### config.mk
export PLATFORM = asap7
export DESIGN_NAME = iob_pwm_rom_sched_flat
export DESIGN_NICKNAME = d
export VERILOG_FILES = /design/src/rtl/iob_pwm_rom_sched_if.sv /design/src/rtl/iob_pwm_rom_sched.sv /design/src/flat_wrapper.sv
export SDC_FILE = /design/constraint.sdc
export NUM_CORES = 1
export LEC_CHECK = 0
export BUFFER_PORTS_ARGS = -buffer_cell BUFx2_ASAP7_75t_R
export CAP_MARGIN = 20
export CORE_ASPECT_RATIO = 1.5
export CORE_MARGIN = 1
export CORE_UTILIZATION = 55
export CORNER = TC
export CTS_BUF_LIST = BUFx4_ASAP7_75t_R
export CTS_CLUSTER_DIAMETER = 50
export DETAILED_ROUTE_END_ITERATION = 7
export PLACE_DENSITY = 0.74
export SYNTH_ARGS = -nofsm -noshare
export SYNTH_HDL_FRONTEND = slang
export SYNTH_SLANG_ARGS = --single-unit
### constraint.sdc
# times in ps, capacitances in fF
create_clock -name clk -period 1940 [get_ports clk]
set_clock_uncertainty 10 [all_clocks]
set_input_delay 291 -clock clk [delete_from_list [all_inputs] [get_ports clk]]
set_output_delay 291 -clock clk [all_outputs]
set_load 1 [all_outputs]
### src/rtl/iob_pwm_rom_sched_if.sv
// Read port of the shared single-port waveform ROM (registered read, 1-cycle latency).
// The scheduler is the master; the ROM is the slave.
interface iob_pwm_rom_sched_if #(
  parameter int unsigned ROM_ADDR_W = 7,
  parameter int unsigned ROM_DATA_W = 16
);
  logic                  rom_r_en;
  logic [ROM_ADDR_W-1:0] rom_addr;
  logic [ROM_DATA_W-1:0] rom_rdata;

  modport master (
    output rom_r_en,
    output rom_addr,
    input  rom_rdata
  );

  modport slave (
    input  rom_r_en,
    input  rom_addr,
    output rom_rdata
  );
endinterface

### src/rtl/iob_pwm_rom_sched.sv
// N_CH PWM channels sharing one waveform ROM. A round-robin arbiter fetches one sample per
// channel period and scales it by that channel's period to form the next duty value.
module iob_pwm_rom_sched #(
  parameter int unsigned N_CH       = 4,
  parameter int unsigned PER_W      = 16,
  parameter int unsigned ROM_ADDR_W = 7,
  parameter int unsigned ROM_DATA_W = 16
) (
  input  logic                    clk,
  input  logic                    rst,
  input  logic [N_CH-1:0]         ch_en,
  input  logic [N_CH*PER_W-1:0]   ch_period,
  input  logic                    ovf_clr,
  iob_pwm_rom_sched_if.master     rom,
  output logic [N_CH-1:0]         pwm_out,
  output logic [N_CH-1:0]         overflow,
  output logic                    busy
);

  localparam int unsigned GW = (N_CH > 1) ? $clog2(N_CH) : 1;
  localparam int unsigned MW = ROM_DATA_W + PER_W;
  localparam logic [GW-1:0] LastCh = GW'(N_CH - 1);

  typedef enum logic [1:0] {StIdle, StRead, StCapture} state_e;

  state_e          state_q, state_d;
  logic [GW-1:0]   grant_q, grant_d;

  logic [PER_W-1:0]      per         [N_CH];
  logic [PER_W-1:0]      cnt_q       [N_CH];
  logic [ROM_ADDR_W-1:0] idx_q       [N_CH];
  logic [PER_W-1:0]      duty_next_q [N_CH];
  logic [PER_W-1:0]      duty_act_q  [N_CH];

  logic [N_CH-1:0] active, active_q, start, wrap, cap, ovf_set;
  logic [N_CH-1:0] pend_q, pwm_q, ovf_q, others;

  logic [PER_W-1:0] per_g;
  logic [MW-1:0]    prod;
  logic [PER_W-1:0] scaled;

  // First requester strictly after the last grant, wrapping around.
  function automatic logic [GW-1:0] rr_pick(input logic [N_CH-1:0] req,
                                            input logic [GW-1:0]   last);
    logic [GW-1:0] pick;
    logic          found;
    int unsigned   c;
    pick  = last;
    found = 1'b0;
    for (int unsigned k = 1; k <= N_CH; k++) begin
      c = (32'(last) + k) % N_CH;
      if (!found && req[GW'(c)]) begin
        pick  = GW'(c);
        found = 1'b1;
      end
    end
    return pick;
  endfunction

  always_comb begin
    for (int i = 0; i < int'(N_CH); i++) begin
      per[i]     = ch_period[i*PER_W +: PER_W];
      active[i]  = ch_en[i] && (per[i] != '0);
      start[i]   = active[i] && !active_q[i];
      // >= rather than == so a live period decrease below cnt still wraps promptly
      wrap[i]    = active[i] && !start[i] && (cnt_q[i] >= per[i] - PER_W'(1));
      cap[i]     = (state_q == StCapture) && (grant_q == GW'(i));
      ovf_set[i] = wrap[i] && pend_q[i] && !cap[i];
    end
  end

  // Full-width product keeps the scaled duty strictly below the period.
  assign per_g  = per[grant_q];
  assign prod   = MW'(rom.rom_rdata) * MW'(per_g);
  assign scaled = prod[ROM_DATA_W +: PER_W];

  always_comb begin
    state_d      = state_q;
    grant_d      = grant_q;
    rom.rom_r_en = 1'b0;
    rom.rom_addr = '0;
    others       = pend_q & ~(N_CH'(1) << grant_q);
    unique case (state_q)
      StIdle: begin
        if (|pend_q) begin
          grant_d = rr_pick(pend_q, grant_q);
          state_d = StRead;
        end
      end
      StRead: begin
        rom.rom_r_en = 1'b1;
        rom.rom_addr = idx_q[grant_q];
        state_d      = StCapture;
      end
      StCapture: begin
        if (|others) begin
          grant_d = rr_pick(others, grant_q);
          state_d = StRead;
        end else begin
          state_d = StIdle;
        end
      end
      default: state_d = StIdle;
    endcase
  end

  always_ff @(posedge clk or posedge rst) begin
    if (rst) begin
      state_q <= StIdle;
      grant_q <= LastCh;
    end else begin
      state_q <= state_d;
      grant_q <= grant_d;
    end
  end

  always_ff @(posedge clk or posedge rst) begin
    if (rst) begin
      active_q <= '0;
      pend_q   <= '0;
      pwm_q    <= '0;
      ovf_q    <= '0;
      for (int i = 0; i < int'(N_CH); i++) begin
        cnt_q[i]       <= '0;
        idx_q[i]       <= '0;
        duty_next_q[i] <= '0;
        duty_act_q[i]  <= '0;
      end
    end else begin
      active_q <= active;
      ovf_q    <= (ovf_clr ? '0 : ovf_q) | ovf_set;
      for (int i = 0; i < int'(N_CH); i++) begin
        pwm_q[i] <= active[i] && (cnt_q[i] < duty_act_q[i]);
        if (!active[i]) begin
          cnt_q[i]      <= '0;
          idx_q[i]      <= '0;
          pend_q[i]     <= 1'b0;
          duty_act_q[i] <= '0;
        end else if (start[i]) begin
          // Fresh start: state is already zero, request sample 0 right away.
          cnt_q[i]  <= (per[i] == PER_W'(1)) ? '0 : PER_W'(1);
          pend_q[i] <= 1'b1;
        end else begin
          cnt_q[i] <= wrap[i] ? '0 : cnt_q[i] + PER_W'(1);
          if (cap[i]) begin
            duty_next_q[i] <= scaled;
            idx_q[i]       <= idx_q[i] + ROM_ADDR_W'(1);
          end
          if (wrap[i]) begin
            duty_act_q[i] <= duty_next_q[i];
            pend_q[i]     <= 1'b1;
          end else if (cap[i]) begin
            pend_q[i] <= 1'b0;
          end
        end
      end
    end
  end

  assign pwm_out  = pwm_q;
  assign overflow = ovf_q;
  assign busy     = (state_q != StIdle);

endmodule
### src/flat_wrapper.sv
// flat-port wrapper written by rule: the top's interface ports become plain ports
module iob_pwm_rom_sched_flat 
#(
  parameter int unsigned N_CH       = 4,
  parameter int unsigned PER_W      = 16,
  parameter int unsigned ROM_ADDR_W = 7,
  parameter int unsigned ROM_DATA_W = 16
)
  (clk, rst, ch_en, ch_period, ovf_clr, pwm_out, overflow, busy, rom_rom_r_en, rom_rom_addr, rom_rom_rdata);
  iob_pwm_rom_sched_if #(.ROM_ADDR_W(ROM_ADDR_W), .ROM_DATA_W(ROM_DATA_W)) rom_i ();
  input  logic clk;
  input  logic rst;
  input  logic [N_CH-1:0] ch_en;
  input  logic [N_CH*PER_W-1:0] ch_period;
  input  logic ovf_clr;
  output logic [N_CH-1:0] pwm_out;
  output logic [N_CH-1:0] overflow;
  output logic busy;
  output wire logic [$bits(rom_i.rom_r_en)-1:0] rom_rom_r_en;
  output wire logic [$bits(rom_i.rom_addr)-1:0] rom_rom_addr;
  input wire logic [$bits(rom_i.rom_rdata)-1:0] rom_rom_rdata;
  assign rom_rom_r_en = rom_i.rom_r_en;
  assign rom_rom_addr = rom_i.rom_addr;
  assign rom_i.rom_rdata = rom_rom_rdata;
  iob_pwm_rom_sched #(.N_CH(N_CH), .PER_W(PER_W), .ROM_ADDR_W(ROM_ADDR_W), .ROM_DATA_W(ROM_DATA_W)) u_core (.clk(clk), .rst(rst), .ch_en(ch_en), .ch_period(ch_period), .ovf_clr(ovf_clr), .rom(rom_i), .pwm_out(pwm_out), .overflow(overflow), .busy(busy));
endmodule
==> results.yml, run 1 <==
die:
  chipHeight_um: 32.0
  initial_core_util_pct: 55.6
  fp-row-count: 110
  io-pin-count: 104
  die-area_um2: 703
  core_area_um2: 592
  die_w_um: 22.0
yosys:
  syn_inst: 2623
  proportion_of_synthesized_flip_flops_having_asynchronous_set_or_reset_pct: 100
  synth.ff_latch_count: 240
  yosys-top-cells-area: "DFFASRHQNx1 (28%), FAx1 (11%), AND2x2 (7.9%)"
  synthesis.area_um2: 329
  dominantRegCellSynth: "DFFASRHQNx1"
  ys.warnings.count: 1
  syn_avg_cell_area_um2: 0.126
  number_of_distinct_standard_cells_referenced_by_the_synthesized_netlist: 44
  synthDominantAreaCellType: "DFFASRHQNx1"
  synth_largest_type_area_fraction_pct: 27.6
  synth-seq-area-share_pct: 27.6
critical_path:
  setup.worst_path.class: "reg -> reg"
  timing.critical_path.arrival_ps: 1351
  regToRegSetupSlack_ps: 655
  endpoint_kind: "flop"
  worst-path-max-fanout: 33
  cp_slowest_cell: "DFFASRHQNx1"
  max_stage_delay_ps: 153
  critical_path.startpoint_type: "flop"
  crit_path_frequent_cell: "INVx1"
  cp_data_required_time_ps: 2006
outcome:
  outcome: "finished, final reports clean"
clock_network:
  worst_skew_pair.late_latency_ps: 97
  ctsHtreeMaxLevel: 2
  tritoncts_clock_tree: "done"
  cts.repair.resized: 0
  cts_hold_repair.buffers: 0
  root_buffer: "BUFx4"
  clock_sink_count: 240
  cts-root-to-sink-buffers: 3
  post-cts-setup-buffers: 0
  cts_clk_pin_slew_worst_paths_ps: 19
  cts_inserted_buffers: 38
detailed_routing:
  route.detailed.drc: 0
  dr_wl_m3_um: 4280
  route.antenna.remaining_nets: 0
  detail_route.iter0.violations: 550
  m2Wirelength_um: 2200
  detail_route.vias_per_cell: 7.37
  detail_route.wl_per_cell_um: 2.39
  vias: 23200
  first_pass_iteration_count_of_the_detailed_router: 4
  wl_m4_um: 704
  postRouteWirelength_um: 7510
  highest_routing_layer_actually_used: "M5"
placed_design:
  placement.io_buffers: 103
  placed_cell_area_um2: 346
  gp_congestion: 0.616
  dp.final_hpwl_um: 6090
sta:
  rsz0062_at_grt: "no"
  timing_max_transition_violations_final: 0
  finalHoldWorstSlack_ps: 42.2
  fin_setup_tns_ps: 0
  min_period_over_period_pct: 66.3
  fmax_mhz: 778
  tightest_slew_ps: 256
  timing.final.crit_period_ps: 1285
  slew-limit-headroom_pct: 20.0
  setup_violations: 0
  hold_violations: 0
cells_and_area:
  design_area_um2: 352
  nets: 3172
  num_antenna_cells: 0
  final_layout_size_suffix_gt1_share_pct: 34.3
  synthToLayoutAreaGrowth_pct: 6.84
  storage_cell_area_um2: 91.0
  num-fill-cells: 3209
  multi_input_comb_area_um2: 210
global_routing:
  grt_pass1_vias: 22200
  overflow: 0
  grt_start_max_net_pins: 68
  grt_pass1_wl_um: 11700
  grt_util_all_layers_pct: 12.9
job:
  cap_viol_max_count: 0
min_path:
  worst_hold_path_type: "reg -> reg"
layout make-up:
| class | count | area share (%) |
|---|---|---|
| timing repair buffer | 108 | 2.26 |
| multi-input combinational | 1814 | 59.6 |
| tie | 240 | 2.98 |
| clock buffer | 51 | 1.48 |
| clock inverter | 14 | 0.245 |
| inverter | 458 | 5.71 |
| tap | 220 | 1.82 |
| sequential | 240 | 25.9 |
sequential cells by signal, indices dropped and copies added (netlist names):
signal / count
u_core.active_q: 4
u_core.cnt_q: 64
u_core.duty_act_q: 64
u_core.duty_next_q: 64
u_core.grant_q: 2
u_core.idx_q: 28
u_core.overflow: 4
u_core.pend_q: 4
u_core.pwm_out: 4
u_core.state_q: 2
layout by cell type (no fill, tap or decap), drive strengths merged, types with 2 or more instances in the layout:
cell and count:
OA22 14, AO21 118, AO221 8, DFFASRHQN 240, BUF 159, AND2 299
NOR3 3, AO32 7, OA21 64, AO22 20, OAI22 19, OA211 57
MAJ 83, INV 472, XOR2 86, TIEHI 240, AO222 7, AOI21 36
NAND3 2, OAI21 61, OR5 13, OR4 17, OR2 103, OR3 107
OA222 3, NAND2 164, AND4 11, OA33 2, OA221 2, FA 185
NOR2 88, AO211 2, XNOR2 104, AND3 126
cell usage after synthesis, drive strengths merged, types with 83 or more instances:
master and number:
AND2 299, AND3 126, AO21 118, BUF 110, DFFASRHQN 240, FA 185
INV 458, MAJ 83, NAND2 164, NOR2 88, OR2 103, OR3 107
XNOR2 104, XOR2 86
critical path: cells and delay by family, from the launching register on:
kind	cells	cell delay, ps
adders and majority gates	6	309
xor gates and xnor gates	2	85
DFF	1	153
buffers and inverters	8	247
AOI/OAI and AO/OA	7	238
and+or+nand+nor	5	209
final timing paths:
check,from,cells past startpoint,end
hold reg to reg,u_core.duty_next_q[49],1,u_core.duty_act_q[49]
setup reg to reg,u_core.grant_q[1],28,u_core.duty_next_q[30]
hold / removal,u_core.duty_next_q[49],1,u_core.duty_act_q[49]
max in group asynchronous,rst,4,u_core.duty_act_q[4]
setup / recovery,u_core.grant_q[1],28,u_core.duty_next_q[30]
min in group asynchronous,rst,2,u_core.idx_q[5]
stage by stage:
stage          setup slack (ps)  instances  utilization, %
6_report                    655       3145            59.4
5_1_grt                     613       3145            59.4
4_1_cts                     672       3145            59.4
3_5_place_dp                668       3080            58.4
3_3_place_gp                678       3080            58.4
2_1_floorplan               726       2862               -
logic make-up after synthesis:
logic type	synth area share [%]
DFF	27.6
other	0.0133
buffers and inverters	8.64
xor gates and xnor gates	9.26
AOI/OAI and AO/OA	14.5
and+or+nand+nor	25.2
adders and majority gates	14.8
per-layer routing:
metal	vias to the layer above	global-route usage [%]
M3	1376	30.3
M1	8295	-
M2	13300	25.6
M7	-	0
M4	191	2.09
M6	0	0
M5	0	4.03
Power of run 1 is not shown: default switching activity piles up to over one toggle a cycle in this logic, so the estimate is an artifact.
==> run 2, diff against run 1 <==
--- a/config.mk
+++ b/config.mk
@@ -14,7 +14,7 @@
 export CTS_BUF_LIST = BUFx4_ASAP7_75t_R
 export CTS_CLUSTER_DIAMETER = 50
 export DETAILED_ROUTE_END_ITERATION = 7
-export PLACE_DENSITY = 0.74
+export PLACE_DENSITY = 0.77
 export SYNTH_ARGS = -nofsm -noshare
 export SYNTH_HDL_FRONTEND = slang
 export SYNTH_SLANG_ARGS = --single-unit
==> constraint.sdc (replaced) <==
# times in ps, capacitances in fF
create_clock -name clk -period 1160 [get_ports clk]
set_clock_uncertainty 10 [all_clocks]
set_input_delay 174 -clock clk [delete_from_list [all_inputs] [get_ports clk]]
set_output_delay 174 -clock clk [all_outputs]
set_load 1 [all_outputs]
==> results.yml, run 2 (same netlist as run 1, synthesis figures left out) <==
outcome:
  outcome: "finished, final reports clean"
critical_path:
  regToRegSetupSlack_ps: 60
  endpoint_kind: "flop"
  max_stage_delay_ps: 84
  cp_slowest_cell: "OA211x2"
  timing.critical_path.arrival_ps: 1164
  cp_data_required_time_ps: 1224
  worst-path-max-fanout: 26
  critical_path.startpoint_type: "flop"
  setup.worst_path.class: "reg -> reg"
  crit_path_frequent_cell: "INVx1"
die:
  initial_core_util_pct: 55.6
  fp-row-count: 110
  chipHeight_um: 32.0
  io-pin-count: 104
  die-area_um2: 703
  die_w_um: 22.0
  core_area_um2: 592
detailed_routing:
  detail_route.wl_per_cell_um: 2.38
  route.antenna.remaining_nets: 0
  postRouteWirelength_um: 7530
  detail_route.iter0.violations: 594
  detail_route.vias_per_cell: 7.35
  first_pass_iteration_count_of_the_detailed_router: 5
  vias: 23200
  route.detailed.drc: 0
cells_and_area:
  most_common_cell_after_layout_fill_and_taps_aside: "INVx1"
  largestRegisters: "u_core.cnt_q (64), u_core.duty_act_q (64), u_core.duty_next_q (64)"
  synthToLayoutAreaGrowth_pct: 7.34
  final_layout_size_suffix_gt1_share_pct: 34.6
  layoutNonFillerInstCount: 3161
  most-common-layout-cells: "INVx1 (456), AND2x2 (299), DFFASRHQNx1 (240), TIEHIx1 (240), FAx1 (185)"
  nets: 3190
  num_antenna_cells: 0
clock_network:
  cts.repair.resized: 0
  cts-root-to-sink-buffers: 3
  ctsHtreeMaxLevel: 2
  tritoncts_clock_tree: "done"
  clock_sink_count: 240
  post-cts-setup-buffers: 0
  cts_hold_repair.buffers: 0
  worst_skew_pair.late_latency_ps: 99
  root_buffer: "BUFx4"
  cts_clk_pin_slew_worst_paths_ps: 21
  cts_inserted_buffers: 39
placed_design:
  gp_congestion: 0.618
  place.detailed.instances: 3097
  placement.io_buffers: 103
  dp.final_hpwl_um: 6060
sta:
  hold_violations: 0
  fin_setup_tns_ps: 0
  timing_max_transition_violations_final: 0
  finalHoldWorstSlack_ps: 45.6
  timing.final.crit_period_ps: 1100
  min_period_over_period_pct: 94.8
  rsz0062_at_grt: "no"
  setup_violations: 0
  fmax_mhz: 909
  tightest_slew_ps: 288
  slew-limit-headroom_pct: 10.0
global_routing:
  grt_start_max_net_pins: 107
  grt_pass1_wl_um: 11700
  grt_util_all_layers_pct: 12.9
  grt_pass1_vias: 22300
  overflow: 0
min_path:
  worst_hold_path_type: "reg -> reg"
job:
  cap_viol_max_count: 0
-- run 2: per-stage QoR --
stage / area, um^2 / worst slack [ps] / utilization (%)
after global placement: 347 / 40.6 / 58.7
after global routing: 353 / 20.4 / 59.7
final: 353 / 60.3 / 59.7
after detailed placement: 347 / 20.6 / 58.7
after CTS: 353 / 67.5 / 59.7
after floorplan: 340 / 63.4 / -
-- run 2: worst paths after layout --
kind / from / end / cells past startpoint
max: u_core.grant_q[1] / u_core.duty_next_q[14] / 28
min: u_core.duty_next_q[50] / u_core.duty_act_q[50] / 1
max reg2reg: u_core.grant_q[1] / u_core.duty_next_q[14] / 28
min reg2reg: u_core.duty_next_q[50] / u_core.duty_act_q[50] / 1
max in group asynchronous: rst / u_core.grant_q[0] / 3
min in group asynchronous: rst / u_core.cnt_q[16] / 2
-- run 2: critical path: cells and delay by family (launching register included) --
family,cells,cell delay [ps]
AO/OA/AOI/OAI,7,235
XOR/XNOR,2,86
adder cells (fa/ha/maj),6,316
buffers and inverters,8,189
flip-flops,1,61
AND/OR/NAND/NOR,5,174
-- run 2: cell type report --
type,count,area (um^2)
tap,220,6.42
sequential,240,91.0
fill,3091,238
inverter,458,20.1
clock buffer,50,5.10
multi-input combinational,1814,210
tie,240,10.5
timing repair buffer,125,9.67
clock inverter,14,0.889
-- run 2: layer usage --
layer / track usage (%) / share of wire (%) / routed length [um]
M7: 0 / 0 / 0
M6: 0 / 0 / 0
M5: 3.58 / 4.0 / 298
M4: 2.44 / 10 / 769
M3: 30.8 / 57 / 4330
M2: 25.2 / 28 / 2130
Power of run 2 is left out for the same reason.
==> run 3, diff against run 2 <==
--- a/config.mk
+++ b/config.mk
@@ -5,6 +5,7 @@
 export SDC_FILE = /design/constraint.sdc
 export NUM_CORES = 1
 export LEC_CHECK = 0
+export ABC_AREA = 1
 export BUFFER_PORTS_ARGS = -buffer_cell BUFx2_ASAP7_75t_R
 export CAP_MARGIN = 20
 export CORE_ASPECT_RATIO = 1.5
==> results.yml, run 3 <==
outcome:
  outcome: "finished, final reports clean"
global_routing:
  grt_pass1_wl_um: 12700
  grt_pass1_vias: 23900
  grt_util_all_layers_pct: 13.6
  grt_start_max_net_pins: 150
  overflow: 0
clock_network:
  tritoncts_clock_tree: "done"
  cts_inserted_buffers: 38
  clock_sink_count: 240
  cts_hold_repair.buffers: 0
  cts-root-to-sink-buffers: 3
  root_buffer: "BUFx4"
  ctsHtreeMaxLevel: 2
  worst_skew_pair.late_latency_ps: 98
  cts.repair.resized: 0
  post-cts-setup-buffers: 0
  cts_clk_pin_slew_worst_paths_ps: 20
cells_and_area:
  num-fill-cells: 3313
  largestRegisters: "u_core.cnt_q (64), u_core.duty_act_q (64), u_core.duty_next_q (64)"
  final_layout_size_suffix_gt1_share_pct: 22.7
  design_area_um2: 370
  num_antenna_cells: 0
  final_core_util_pct: 59.5
  most_common_cell_after_layout_fill_and_taps_aside: "INVx1"
  synthToLayoutAreaGrowth_pct: 7.36
  nets: 3438
  most-common-layout-cells: "INVx1 (648), NOR2x1 (250), DFFASRHQNx1 (240), TIEHIx1 (240), AND2x2 (226)"
critical_path:
  worst-path-max-fanout: 23
  cp_slowest_cell: "DFFASRHQNx1"
  critical_path.startpoint_type: "flop"
  regToRegSetupSlack_ps: 65
  max_stage_delay_ps: 117
  timing.critical_path.arrival_ps: 1161
  setup.worst_path.class: "reg -> reg"
  endpoint_kind: "flop"
  cp_data_required_time_ps: 1226
placed_design:
  placement.io_buffers: 103
  gp_congestion: 0.651
  dp.final_hpwl_um: 6860
  placed_cell_area_um2: 363
yosys:
  synth-seq-area-share_pct: 26.4
  proportion_of_synthesized_flip_flops_having_asynchronous_set_or_reset_pct: 100
  synthDominantAreaCellType: "DFFASRHQNx1"
  dominantRegCellSynth: "DFFASRHQNx1"
  syn_avg_cell_area_um2: 0.120
  syn_inst: 2861
  ys_top_cells_by_count: "INVx1 (649), NOR2x1 (250), DFFASRHQNx1 (240)"
  synth_largest_type_area_fraction_pct: 26.4
  synth_simple_gate_area_share_pct: 23.9
  synth-compound-area-share_pct: 20.0
  synth.ff_latch_count: 240
  synth_fa_ha_area_share_pct: 11.7
  yosys.cell_count.top_type: "INVx1"
  yosys.area_share.xor_xnor_pct: 7.69
  synthesis.area_um2: 344
  number_of_distinct_standard_cells_referenced_by_the_synthesized_netlist: 44
  ys.warnings.count: 1
  yosys-top-cells-area: "DFFASRHQNx1 (26%), FAx1 (11%), INVx1 (8.2%)"
  largest_family_of_logic_cells_by_synthesized_area: "simple AND/OR/NAND/NOR gates"
sta:
  hold_violations: 0
  fin_setup_tns_ps: 0
  timing.final.crit_period_ps: 1095
  fmax_mhz: 914
  rsz0062_at_grt: "no"
  min_period_over_period_pct: 94.4
  timing_max_transition_violations_final: 0
  tightest_slew_ps: 273
  slew-limit-headroom_pct: 14.6
  setup_violations: 0
die:
  die-area_um2: 732
  core_area_um2: 621
  initial_core_util_pct: 55.4
  io-pin-count: 104
  fp-row-count: 113
  die_w_um: 22.4
  chipHeight_um: 32.6
detailed_routing:
  postRouteWirelength_um: 8220
  first_pass_iteration_count_of_the_detailed_router: 4
  route.detailed.drc: 0
  vias: 25000
  route.antenna.remaining_nets: 0
  detail_route.iter0.violations: 514
  detail_route.vias_per_cell: 7.31
  detail_route.wl_per_cell_um: 2.40
job:
  cap_viol_max_count: 0
min_path:
  worst_hold_path_type: "reg -> reg"
==> run 3: cell types whose count changed in the layout (fill, tap and decap cells not counted), moves of 69 or more <==
cell	previous run	this run
XNOR2x2	103	18
AOI21x1	36	119
OR3x1	107	38
AND2x2	299	226
OR2x2	103	9
INVx1	456	648
NOR2x1	88	250
==> run 3: worst paths after layout <==
path | from | to | depth (start not counted)
setup reg to reg | u_core.grant_q[0] | u_core.duty_next_q[4] | 26
hold reg to reg | u_core.duty_next_q[28] | u_core.duty_act_q[28] | 1
hold / removal | u_core.duty_next_q[28] | u_core.duty_act_q[28] | 1
max in group asynchronous | rst | u_core.cnt_q[23] | 4
min in group asynchronous | rst | u_core.cnt_q[40] | 2
setup / recovery | u_core.grant_q[0] | u_core.duty_next_q[4] | 26
==> run 3: final cells by class <==
type	count	area, um^2	share of cell area, %
clock buffer	53	5.41	1.46
clock inverter	14	0.816	0.221
inverter	654	28.8	7.78
multi-input combinational	1881	218	59.0
sequential	240	91.0	24.6
tap	226	6.59	1.78
tie	240	10.5	2.84
timing repair buffer	111	8.68	2.35
==> run 3: through the flow <==
step	cells	setup slack (ps)	hold WS (ps)
after floorplan	3100	63.4	43.6
after global placement	3351	85.8	45.5
after detailed placement	3351	80.5	46.2
after CTS	3418	74.9	43.1
after global routing	3419	32.2	43.4
final	3419	65.5	42.6
==> run 3: kinds of logic (layout without fill, tap and decap cells) <==
family / after synthesis / count (layout)
AND/OR/NAND/NOR: 907 / 907
buffers and inverters: 739 / 832
AO/OA/AOI/OAI: 606 / 606
flip-flops: 240 / 240
adder cells (fa/ha/maj): 203 / 203
XOR/XNOR: 165 / 165
other: 1 / 240
==> run 3: worst max-delay path, delay by kind of cell, from the launching register on <==
family | cells | cell delay (ps)
adder cells (fa/ha/maj) | 6 | 294
buffers and inverters | 7 | 175
AO/OA/AOI/OAI | 5 | 134
flip-flops | 1 | 117
AND/OR/NAND/NOR | 7 | 276
XOR/XNOR | 1 | 53
==> run 3: routing by layer <==
metal  part of all wire [%]  track usage (%)  vias up  wire length [um]
M1                        -                -     8938                 -
M2                       27             25.4    14100              2180
M3                       58             32.8     1686              4730
M4                       12             3.69      250               990
M5                      3.8             3.49        8               315
M6                    0.036                0        0                 3
M7                        0                0        -                 0
Power of run 3 is left out for the same reason.
